`src/rtl/spi_slave_responder.sv`:
```
// SPI slave responder: full-duplex byte engine on the system clock.
// Synchronizes sclk/cs_n/mosi and offers a one-deep tx buffer.
module spi_slave_responder #(
  parameter int DATA_W      = 8,
  parameter int SYNC_STAGES = 2,
  parameter bit MSB_FIRST   = 1'b1
) (
  input  logic              clk,
  input  logic              reset,
  input  logic [1:0]        mode,
  input  logic              sclk,
  input  logic              cs_n,
  input  logic              mosi,
  output logic              miso,
  output logic              miso_oe,
  input  logic [DATA_W-1:0] tx_data,
  input  logic              tx_load,
  output logic              tx_ready,
  output logic [DATA_W-1:0] rx_data,
  output logic              rx_valid,
  output logic              underrun,
  output logic              busy
);

  localparam int CNT_W = (DATA_W > 1) ? $clog2(DATA_W) : 1;
  localparam logic [CNT_W-1:0] LAST = CNT_W'(DATA_W - 1);

  typedef enum logic {
    S_IDLE,
    S_ACTIVE
  } state_t;

  logic [SYNC_STAGES-1:0] r_sclk_sync;
  logic [SYNC_STAGES-1:0] r_cs_sync;
  logic [SYNC_STAGES-1:0] r_mosi_sync;
  logic                   r_sclk_prev;
  logic                   r_cs_prev;

  state_t            r_state;
  logic              r_cpol;
  logic              r_cpha;
  logic [CNT_W-1:0]  r_cnt;
  logic [DATA_W-1:0] r_tx_sh;
  logic [DATA_W-1:0] r_rx_sh;
  logic [DATA_W-1:0] r_tx_buf;
  logic              r_tx_ready;
  logic [DATA_W-1:0] r_rx_data;
  logic              r_rx_valid;
  logic              r_underrun;
  logic              r_miso;
  logic              r_miso_oe;
  logic              r_busy;

  logic              w_sclk_s;
  logic              w_cs_s;
  logic              w_mosi_s;
  logic              w_sclk_rise;
  logic              w_sclk_fall;
  logic              w_cs_fall;
  logic              w_cs_rise;
  logic              w_lead;
  logic              w_trail;
  logic              w_sample;
  logic              w_shift;
  logic [DATA_W-1:0] w_load;
  logic [DATA_W-1:0] w_rx_next;

  function automatic logic f_first(
    input logic [DATA_W-1:0] v
  );
    return MSB_FIRST ? v[DATA_W-1] : v[0];
  endfunction

  function automatic logic [DATA_W-1:0] f_pop(
    input logic [DATA_W-1:0] v
  );
    return MSB_FIRST ? {v[DATA_W-2:0], 1'b0}
                     : {1'b0, v[DATA_W-1:1]};
  endfunction

  assign w_sclk_s = r_sclk_sync[SYNC_STAGES-1];
  assign w_cs_s   = r_cs_sync[SYNC_STAGES-1];
  assign w_mosi_s = r_mosi_sync[SYNC_STAGES-1];

  assign w_sclk_rise = w_sclk_s & ~r_sclk_prev;
  assign w_sclk_fall = ~w_sclk_s & r_sclk_prev;
  assign w_cs_fall   = ~w_cs_s & r_cs_prev;
  assign w_cs_rise   = w_cs_s & ~r_cs_prev;

  assign w_lead   = r_cpol ? w_sclk_fall : w_sclk_rise;
  assign w_trail  = r_cpol ? w_sclk_rise : w_sclk_fall;
  assign w_sample = r_cpha ? w_trail : w_lead;
  assign w_shift  = r_cpha ? w_lead : w_trail;

  // empty buffer feeds zeros into the shifter
  assign w_load = r_tx_ready ? '0 : r_tx_buf;

  assign w_rx_next = MSB_FIRST
    ? {r_rx_sh[DATA_W-2:0], w_mosi_s}
    : {w_mosi_s, r_rx_sh[DATA_W-1:1]};

  // Input synchronizers; cs_n resets as "selected" so a select
  // held low through reset cannot start a frame on its own.
  always_ff @(posedge clk or posedge reset) begin
    if (reset) begin
      r_sclk_sync <= '0;
      r_cs_sync   <= '0;
      r_mosi_sync <= '0;
      r_sclk_prev <= 1'b0;
      r_cs_prev   <= 1'b0;
    end else begin
      r_sclk_sync <= {r_sclk_sync[SYNC_STAGES-2:0], sclk};
      r_cs_sync   <= {r_cs_sync[SYNC_STAGES-2:0], cs_n};
      r_mosi_sync <= {r_mosi_sync[SYNC_STAGES-2:0], mosi};
      r_sclk_prev <= w_sclk_s;
      r_cs_prev   <= w_cs_s;
    end
  end

  // Frame FSM, shifters, tx buffer and host-side strobes.
  always_ff @(posedge clk or posedge reset) begin
    if (reset) begin
      r_state    <= S_IDLE;
      r_cpol     <= 1'b0;
      r_cpha     <= 1'b0;
      r_cnt      <= '0;
      r_tx_sh    <= '0;
      r_rx_sh    <= '0;
      r_tx_buf   <= '0;
      r_tx_ready <= 1'b1;
      r_rx_data  <= '0;
      r_rx_valid <= 1'b0;
      r_underrun <= 1'b0;
      r_miso     <= 1'b0;
      r_miso_oe  <= 1'b0;
      r_busy     <= 1'b0;
    end else begin
      r_rx_valid <= 1'b0;
      r_underrun <= 1'b0;
      if (tx_load && r_tx_ready) begin
        r_tx_buf   <= tx_data;
        r_tx_ready <= 1'b0;
      end
      unique case (r_state)
        S_IDLE: begin
          if (w_cs_fall) begin
            r_state   <= S_ACTIVE;
            r_cpol    <= mode[1];
            r_cpha    <= mode[0];
            r_cnt     <= '0;
            r_rx_sh   <= '0;
            r_busy    <= 1'b1;
            r_miso_oe <= 1'b1;
            if (r_tx_ready) r_underrun <= 1'b1;
            else            r_tx_ready <= 1'b1;
            // CPHA=0 puts the first bit out right away
            if (mode[0]) begin
              r_tx_sh <= w_load;
            end else begin
              r_tx_sh <= f_pop(w_load);
              r_miso  <= f_first(w_load);
            end
          end
        end
        S_ACTIVE: begin
          if (w_shift) begin
            r_miso  <= f_first(r_tx_sh);
            r_tx_sh <= f_pop(r_tx_sh);
          end
          if (w_sample) begin
            r_rx_sh <= w_rx_next;
            if (r_cnt == LAST) begin
              r_cnt      <= '0;
              r_rx_data  <= w_rx_next;
              r_rx_valid <= 1'b1;
              if (!w_cs_rise) begin
                r_tx_sh <= w_load;
                if (r_tx_ready) r_underrun <= 1'b1;
                else            r_tx_ready <= 1'b1;
              end
            end else begin
              r_cnt <= r_cnt + CNT_W'(1);
            end
          end
          if (w_cs_rise) begin
            r_state   <= S_IDLE;
            r_miso    <= 1'b0;
            r_miso_oe <= 1'b0;
            r_busy    <= 1'b0;
            r_cnt     <= '0;
            r_rx_sh   <= '0;
            r_tx_sh   <= '0;
          end
        end
        default: r_state <= S_IDLE;
      endcase
    end
  end

  assign miso     = r_miso;
  assign miso_oe  = r_miso_oe;
  assign tx_ready = r_tx_ready;
  assign rx_data  = r_rx_data;
  assign rx_valid = r_rx_valid;
  assign underrun = r_underrun;
  assign busy     = r_busy;

endmodule
```
`config.mk`:
```
export PLATFORM = ihp-sg13g2
export DESIGN_NAME = spi_slave_responder
export DESIGN_NICKNAME = d
export VERILOG_FILES = /design/src/rtl/spi_slave_responder.sv
export SDC_FILE = /design/constraint.sdc
export NUM_CORES = 1
export LEC_CHECK = 0
export BUFFER_PORTS_ARGS = -buffer_cell sg13g2_buf_2
export CAP_MARGIN = 20
export CORE_ASPECT_RATIO = 1.25
export CORE_MARGIN = 25
export CORE_UTILIZATION = 40
export DETAILED_ROUTE_END_ITERATION = 12
export HOLD_SLACK_MARGIN = 0.06
export PLACE_DENSITY_LB_ADDON = 0.25
export SKIP_CTS_REPAIR_TIMING = 1
export SLEW_MARGIN = 20
export SYNTH_ARGS = -nofsm -noshare
export SYNTH_HDL_FRONTEND = slang
export SYNTH_SLANG_ARGS = --single-unit
```
`constraint.sdc`:
```
create_clock -name clk -period 1.5 [get_ports clk]
set_input_delay 0.075 -clock clk [delete_from_list [all_inputs] [get_ports clk]]
set_output_delay 0.075 -clock clk [all_outputs]
set_load 0.05 [all_outputs]
```
==> metrics list, run 1 <==
* Fraction of final layout cells sized beyond drive strength 1: 18.0%
- Summing the sequential cell areas from Yosys gives approximately three fifths of the chip area.
- Initial Utilization: 41.4%
- Detailed routing placed a total of 79 um of wire on Metal4.
- PnR worst setup slack: between 200 and 300 ps
- Pre-CTS WS: 272 ps
- In the synthesized netlist the dominant register cell turns out to be sg13g2_dfrbpq_1.
* Number of register bits inferred by synthesis: 50
* Combined flip-flop and latch cell area: 0.00245 sq mm
* Worst min-delay path category: in -> reg
- Mapped Nets: 208
- The most common cell in the synthesized netlist is sg13g2_dfrbpq_1.
* Antenna diode instance count: 0
* Number of top-level pins: 30
- After routing, the total negative slack on setup checks comes to 0 ps.
- The total overflow left after global routing is 0.
- Total DRC errors in the routed layout: 0
* Via count normalized by instance count: 5.97
* Mapped Area: around 0.0041 sq mm
- Area leader, netlist: sg13g2_dfrbpq_1
- IR analysis of the VDD net gives a maximum drop of 0.0101 V.
- Number of detailed-route iterations in the first pass: 4
* Core area: 0.00984 sq mm
- # Max-Cap Violations: 0
* Largest fanout of any net on the critical path: 7
- Static timing analysis puts the maximum clock frequency at 818 MHz.
- Number of design-rule violations left by the first detailed-router iteration: between 70 and 80
- Clock-pin slew was measured on the worst setup and hold paths at 50 ps.
* Min Clock Period, post-route: 1220 ps
- TritonCTS created 9 clock buffers.
- Setup repair after global routing missed its margin: false
- Sink Count: 50
- Share of the clock period used by the worst path: between 80% and 90%
- TritonCTS clock tree: done
- Floorplan die width: 140 um
- Slack of the worst reg-to-reg path: 280 ps
- Clk Tree Root Cell: sg13g2_buf_4
* Maximum number of pins on one net before global-route repair: 9
- CTS H-tree depth: 3
- The worst setup path is captured at a flop.
- Vias in the first global route: 1,609
- Post-synth cell types: 29
- Buffers placed on the I/O ports in this run total 29.
- Wires add up to 6.37 mm.
- Vertical die dimension: roughly 160 um
* Metal2 Wirelength: approximately 3.6 mm
* Outcome: finished clean
* Area share of the largest cell type after synthesis: 60.2%
- The average instance in the mapped netlist occupies 21.2 sq um.
- Footprint of the multi-input gates: approximately 0.0014 sq mm
- The max-slew violation total from the final report is 0.
* Critical Setup Path Class: reg -> reg
- Final setup fails: 0
- Tapcell count: 0
- Worst Max-Slew Pin Slew: 378 ps
* Layout area overhead: 15.8%
- The design draws 3.39 mW.
- The final hold violation count came to 0.
* Number of nets in the layout: about 270
- Clock latency on the worst-skew pair, taken at its later pin, is 230 ps.
- Overall fraction of global-route tracks in use: 4.15%
- Leading post-synthesis cells by cell area: sg13g2_dfrbpq_1, sg13g2_mux2_1, sg13g2_a22oi_1, sg13g2_nand2_1, sg13g2_nand3_1
- Smallest hold slack: 91.2 ps
- Average wire length per cell after detail routing: 24.9 um
- Summed over all nets, the half-perimeter wirelength after detailed placement is about 4.7 mm.
- Synthesis Warnings: 1
* Max-fanout violation count: 0
- Power density over the cells: about 720 mW/mm^2
- Via count: 1,529
- Slew headroom: 84.9%
* Antenna violations before repair: 0
- The first global-routing pass estimated 10.2 mm of wire.
- Std cell rows: 29
- The die covers 0.0228 sq mm.
- The count of nets left with antenna violations once routing finished came out at 0.
* Ranking of synthesized cells by instance count: sg13g2_dfrbpq_1, sg13g2_mux2_1, sg13g2_nand2_1, sg13g2_a22oi_1, sg13g2_inv_1
- Clock skew on the completed layout was measured at approximately 7.3 ps.
* Pleak: 344 nW
* Buffers from clock root to sink, at most: 2
- Metal3 wire length: around 2.7 mm
- Data arrival time of the critical path: 1340 ps
- Post-Synthesis Cells: 192
- Fill cells in the final layout number 580.
* Data required time at the worst endpoint: 1620 ps
- Routability-driven placement finished with a final weighted congestion of 0.476.
- Crit path launch type: flop
[power breakdown]
part | switching [mW] | internal [mW]
Sequential | 0.148 | 2.14
Clock | 0.290 | 0.233
Combinational | 0.259 | 0.322
Total | 0.697 | 2.69
[routing by layer]
metal   GRT usage, %  vias to the layer above  share of wire [%]
Metal1             -                      833                  -
Metal2          11.1                      681                 57
Metal3          6.14                       15                 42
Metal4             0                        0                1.2
Metal5             0                        -                  0
[cells in the final DEF, fill, tap and decap left out, types with 2 or more instances in the layout]
master and instances:
sg13g2_a21o_1 3, sg13g2_a21oi_1 5, sg13g2_a221oi_1 2, sg13g2_a22oi_1 15, sg13g2_and2_1 4, sg13g2_and3_1 2
sg13g2_buf_1 16, sg13g2_buf_2 31, sg13g2_buf_4 9, sg13g2_dfrbpq_1 50, sg13g2_dlygate4sd3_1 13, sg13g2_inv_1 18
sg13g2_mux2_1 30, sg13g2_mux2_2 3, sg13g2_nand2_1 18, sg13g2_nand2b_1 5, sg13g2_nand3_1 9, sg13g2_nor2_1 3
sg13g2_nor2b_1 7, sg13g2_o21ai_1 4
[stage by stage]
| stage | cells | util (%) | cell area [sq um] |
|---|---|---|---|
| after floorplan | 192 | - | 4070 |
| after global placement | 228 | 44.1 | 4340 |
| after detailed placement | 228 | 44.1 | 4340 |
| after CTS | 243 | 45.7 | 4500 |
| after global routing | 256 | 47.9 | 4710 |
| final | 256 | 47.9 | 4710 |
[worst paths after layout]
kind | depth (start not counted) | to | from
setup / recovery | 6 | rx_data[3] | r_cpol
hold / removal | 2 | r_cpha | mode[0]
min in group asynchronous | 2 | r_mosi_sync[1] | reset
hold reg to reg | 0 | r_cs_sync[1] | r_cs_sync[0]
setup reg to reg | 6 | rx_data[3] | r_cpol
max in group asynchronous | 4 | r_tx_buf[0] | reset
[critical path: stages (launching register included)]
cell and delay, ps:
sg13g2_dfrbpq_1 200, sg13g2_xnor2_1 130, sg13g2_mux2_2 250, sg13g2_and2_2 120
sg13g2_nand2_2 80, sg13g2_buf_1 160, sg13g2_mux2_1 180
[sequential cells by signal (all words and copies together), names as in the netlist, 2 cells and up]
register,cells
rx_data,8
r_cnt,3
r_tx_buf,8
r_tx_sh,8
r_cs_sync,2
r_sclk_sync,2
r_rx_sh,7
r_mosi_sync,2
[area by class of cell]
class | instances | area share, %
Multi-Input combinational cell | 119 | 30.3
Inverter | 12 | 1.39
Sequential cell | 50 | 52.0
Clock inverter | 6 | 0.693
Timing Repair Buffer | 60 | 12.9
Clock buffer | 9 | 2.77
[logic make-up (layout without fill, tap and decap cells)]
family / Yosys count / in the layout / synth area share [%]
and+or+nand+nor: 56 / 56 / 12.2
DFF: 50 / 50 / 60.2
muxes: 33 / 33 / 14.8
AOI/OAI and AO/OA: 29 / 29 / 7.65
buffers and inverters: 23 / 87 / 4.81
xor gates and xnor gates: 1 / 1 / 0.357
Power figures use the tool's default switching activity.
==> inputs of run 2 (changes only) <==
- clock period: 1.5 -> 1 ns (I/O delays scaled with it)
==> metrics list, run 2 (synthesized netlist as in run 1, its figures left out) <==
- Outcome: finished with violations
- Violations in the final reports: negative setup slack
* Post-place instance area: 0.00458 sq mm
* Critical Path, Cell by Cell: xnor2_1 > mux2_2 > and4_2 > buf_2 > nand2_1 > nand3_1
- The finished layout holds 286 standard cells, fillers aside.
- Vias in the first global route: 1,657
* Maximum number of pins on one net before global-route repair: 9
- IO buf count: 29
* Largest fanout of any net on the critical path: 7
- In this run the tightest slew margin relative to its limit is about nine tenths.
- Data arrival time of the critical path: 1190 ps
- Antenna diode instance count: 0
- Reg2Reg Capture Point: r_tx_sh[4]
- The floorplan has 29 rows.
* Slowest stage cell on the critical path: sg13g2_and4_2
- Clock insertion delay at the later pin of the skew report: around 240 ps
- For the worst flop-to-flop path, the logic depth is 6.
- The congestion estimate from routability-driven global placement came to 0.482.
- Die Outline Area: 0.0228 sq mm
- Of the cells placed in the final design, the portion with a size suffix greater than 1 is 26.9%.
* Buffers from clock root to sink, at most: 2
* Power density over the cells: just over 1000 mW/mm^2
* Final setup fails: 27
- The detail route stage leaves a number of antenna-violating nets equal to 0.
- Once the floorplan was initialized, standard cells occupied between 40% and 50% of the core.
- TritonCTS built the clock tree.
* Maximum operating frequency: 927 MHz
- In this run the worst setup path begins at r_cpol.
- Kind of end point of the critical path: flop
* Overall overflow remaining after global route: 0
- The max-fanout violation count is 0.
- Share of the clock period used by the worst path: 108%
- In this run the static leakage power is 333 nW.
* Non-Filler Cell Area, Final: 0.00508 sq mm
- Across the run, the number of max-cap violations was 0.
- Top library cells by usage in the layout, fill and taps aside: sg13g2_dfrbpq_1, sg13g2_buf_2, sg13g2_mux2_1, sg13g2_buf_1, sg13g2_inv_1
* First-pass GRT wire length: about 11 mm
- Across the routed clock network, the largest skew measured is 7.04 ps.
- Cell type group with the largest total delay on the critical path: simple AND/OR/NAND/NOR gates
- For this design the top-level I/O count stands at 30.
- Cells fill 51.6% of the core in the end.
- Tapcell count: 0
- Setup repair after global routing missed its margin: true
* Number of hold-slack violations in the final timing report: 0
- Routed Wire Length: 6.74 mm
- In this run the number of cells on the critical path is 6.
- Worst min-delay path category: in -> reg
- In this run, placement finished with an instance count of 252.
* Sink Count: 50
* Floorplan die width: 140 um
- After detailed routing, the number of vias per cell comes to 5.56.
* Overall fraction of global-route tracks in use: between 4 and 5%
- The routed layout has roughly 1,600 vias.
* Crit path launch type: flop
- PnR worst setup slack: -79.3 ps
* Smallest hold slack: 75.5 ps
* Worst-path clk slew: 50 ps
- The cell sitting at the root of the clock tree is a sg13g2_buf_4.
* Worst IR drop on VDD: approximately 0.0096 V
- Number of buffers and inverters on the critical path: 1
- In this run the register-to-register setup slack is -80 ps.
- Capturing element of the worst setup path: r_tx_sh[4]
* Min Clock Period, post-route: 1080 ps
* Number of buffers added by the clock tree synthesis step: 9
- Worst reg2reg startpoint: r_cpol
- Critical Setup Path Class: reg -> reg
* Number of max-slew violations in the final report: 0
- In this run the vertical extent of the chip is ~160 um.
- Most common cell after layout, fill and taps aside: sg13g2_dfrbpq_1
* Detailed placement HPWL: approximately 5.2 mm
* Average wire length per cell after detail routing: 23.6 um
* Filler cell count in the final layout: 538
- In this run the number of H-tree levels came out at 3.
- At the pin with the least slew margin, the transition time is 242 ps.
- The core region is 0.00984 sq mm.
* Antenna violations before repair: 0
* Number of nets in the layout: 298
- Number of detailed-route iterations in the first pass: 4
* Data required time at the worst endpoint: 1120 ps
- In the routed design, unresolved DRC markers number 0.
- The detailed router finished its first iteration with 64 violations.
- Stage delay of the slowest cell on the critical path: 250 ps
- Layout area overhead: 24.7%
## run 2: cell count changes in the layout (fill, tap and decap cells not counted), moves of 5 or more
cell / previous run / this run
sg13g2_buf_1: 16 / 30
sg13g2_buf_2: 31 / 39
sg13g2_buf_4: 9 / 14
sg13g2_nand2_1: 18 / 10
sg13g2_nand2_2: 1 / 9
## run 2: routing by layer
layer,vias to the layer above,track usage [%],routed length [um]
Metal5,-,0,0
Metal4,0,0,57
Metal3,14,6.36,2780
Metal2,677,11.2,3900
Metal1,898,-,-
## run 2: how the worst min path moves through the flow
stage,to,start,slack [ps],depth (start not counted)
2_1_floorplan,r_cs_sync[0],cs_n,80,0
3_3_place_gp,r_cs_sync[0],cs_n,140,1
3_5_place_dp,r_mosi_sync[0],mosi,140,1
4_1_cts,r_mosi_sync[0],mosi,-120,1
5_1_grt,r_cpha,mode[0],70,2
6_report,r_cpha,mode[0],80,2
## run 2: layout make-up
class	count	area [sq um]	share of cell area [%]
Timing Repair Buffer	90	920	18.1
Sequential cell	50	2450	48.3
Multi-Input combinational cell	119	1470	29.0
Clock buffer	9	131	2.57
Clock inverter	6	32.7	0.643
Inverter	12	68.9	1.36
## run 2: power breakdown
group | total [mW] | internal, mW | switching, mW
sequential | 3.42 | 3.21 | 0.208
combinational | 1.03 | 0.575 | 0.455
clock | 0.792 | 0.350 | 0.442
total | 5.24 | 4.14 | 1.11
## run 2: per-stage QoR
step	power (mW)	TNS [ps]	worst slack, ps
finish	5.24	-1440	-79.3
global route	5.50	-3450	-150
CTS	5.20	-2080	-109
detailed placement	4.43	-1800	-93.9
global placement	4.41	-612	-50.5
floorplan	4.10	-118	-14.7
## run 2: worst reg2reg max path: cells and delay by family, from the launching register on
kind	cells	stage delay [ps]
AND/OR/NAND/NOR	3	350
flip-flops	1	190
multiplexers	1	190
XOR/XNOR	1	110
buffers and inverters	1	110
==> inputs of run 3 (changes only) <==
- CORE_ASPECT_RATIO: 1.25 -> unset
==> metrics list, run 3 (synthesized netlist as in run 1, its figures left out) <==
- Post-layout instance count excluding filler cells: between 200 and 300
- Smallest hold slack: 78.6 ps
* Initial Utilization: 41.3%
* Antenna diode instance count: 0
* Via count normalized by instance count: 5.68
- Sum of negative setup slack: -1040 ps
- The worst-case IR drop observed on VDD is roughly 0.011 V.
- For this run, design rule violations remaining after detail routing come to 0.
* IO buf count: 29
* Buffers from clock root to sink, at most: 2
- Tapcell count: 0
- TritonCTS built the clock tree.
- Violations in the final reports: negative setup slack
- In the final layout, the multi-input gates occupy 0.00145 sq mm.
- In this run, placement finished with an instance count of 248.
- Routed Wire Length: 6.84 mm
- Critical Setup Path Class: reg -> reg
- Global routing used 4.46% of the available tracks across all layers.
- The first global-routing pass estimated between 10 and 15 mm of wire.
- Final setup fails: 26
* Maximum number of pins on one net before global-route repair: 9
- Final setup skew: between 7 and 8 ps
- The wire-length estimate of the detail-placed layout is 5.18 mm.
* Average wire length per cell after detail routing: 24.4 um
* Pleak: about 340 nW
* Power density over the cells: 1040 mW/mm^2
* Outcome: finished with violations
- Die Outline Area: 0.0228 sq mm
* Global placement routability congestion: 0.463
- Std cell rows: 26
* Number of max-slew violations in the final report: 0
- Worst Max-Slew Pin Slew: 220 ps
- Clock insertion delay at the later pin of the skew report: 240 ps
- Floorplan die width: ~150 um
- Clk Tree Root Cell: sg13g2_buf_4
* Final cell utilization of the core: 50.9%
* Number of nets in the layout: 292
- Filler cell count in the final layout: between 500 and 600
- Data required time at the worst endpoint: 1130 ps
- TritonCTS created 9 clock buffers.
- Share of the clock period used by the worst path: 107%
- The top cell types in the final layout, fill and taps aside, are sg13g2_dfrbpq_1, sg13g2_buf_2, sg13g2_mux2_1, sg13g2_buf_1.
* Via count: ~1,600
- For this run, the detailed router's first-pass iteration total came to 4.
* Vias in the first global route: 1,775
- Measured in cells, the most critical reg-to-reg path has a length of 6.
* Sink Count: 50
- PnR worst setup slack: -68.4 ps
- The max-fanout violation count was 0.
* Min Clock Period, post-route: 1070 ps
- The first routing iteration left 57 violations.
- Kind of end point of the critical path: flop
* Overall overflow remaining after global route: 0
- Combined flip-flop and latch cell area: ~0.0025 sq mm
- Vertical die dimension: 151 um
* Remaining antenna violation count: 0
* Slew headroom: 91.2%
* Largest fanout of any net on the critical path: 6
* Setup repair after global routing missed its margin: true
- Reg2Reg Capture Point: r_tx_sh[2]
- After floorplanning, the core was sized to cover about 0.01 sq mm.
* Slack of the worst reg-to-reg path: -70 ps
* Worst-path clk slew: roughly 50 ps
- Leaving out fill and tap cells, the most frequent cell in the layout is sg13g2_dfrbpq_1.
- STA puts the critical path data arrival time at 1200 ps.
- CTS H-tree depth: 3
- The tightest min-delay check is of the in -> async type.
* Worst reg2reg startpoint: r_cpha
- The worst setup path is launched from a flop.
- Pre-CTS WS: -86.3 ps
- Fraction of final layout cells sized beyond drive strength 1: 25.4%
- Antenna violations before repair: 0
- Number of hold-slack violations in the final timing report: 0
* Layout area overhead: 23.2%
* Number of top-level pins: 30
* Maximum operating frequency: between 900 and 1000 MHz
- # Max-Cap Violations: 0
-- run 3: final cells by class --
cell class                      instances  area share (%)
Clock buffer                            9            2.60
Clock inverter                          6           0.651
Inverter                               12            1.34
Multi-Input combinational cell        119            28.9
Sequential cell                        50            48.9
Timing Repair Buffer                   84            17.6
-- run 3: how the worst max path moves through the flow --
stage | startpoint | endpoint
floorplan | r_cpol | rx_data[0]
global placement | r_cpol | r_tx_sh[3]
detailed placement | r_cpol | r_tx_sh[3]
CTS | r_cpha | r_tx_sh[3]
global route | r_cpha | r_cnt[2]
finish | r_cpha | r_tx_sh[2]
-- run 3: where the power goes --
group	switching, mW	internal (mW)	total, mW
logic	0.422	0.573	0.995
clock network	0.445	0.349	0.795
registers	0.237	3.21	3.45
total	1.10	4.14	5.24
-- run 3: per-stage QoR --
| stage | instance area (sq um) | total power [mW] |
|---|---|---|
| 6_report | 5020 | 5.24 |
| 2_1_floorplan | 4070 | 4.10 |
| 5_1_grt | 5020 | 5.49 |
| 3_3_place_gp | 4590 | 4.43 |
| 3_5_place_dp | 4590 | 4.44 |
| 4_1_cts | 4750 | 5.22 |
-- run 3: metal layers --
layer   track usage, %  vias up  routed length [um]
Metal5               0        -                   0
Metal4               0        0                  38
Metal3            7.57        8                3220
Metal2            10.6      698                3570
Metal1               -      883                   -
-- run 3: critical path, cell delays in order, from the launching register on --
cell and delay (ps):
sg13g2_dfrbpq_2 200, sg13g2_xnor2_1 110, sg13g2_mux2_2 190, sg13g2_and4_2 240, sg13g2_buf_2 110, sg13g2_nand2_1 60, sg13g2_nand3_1 50
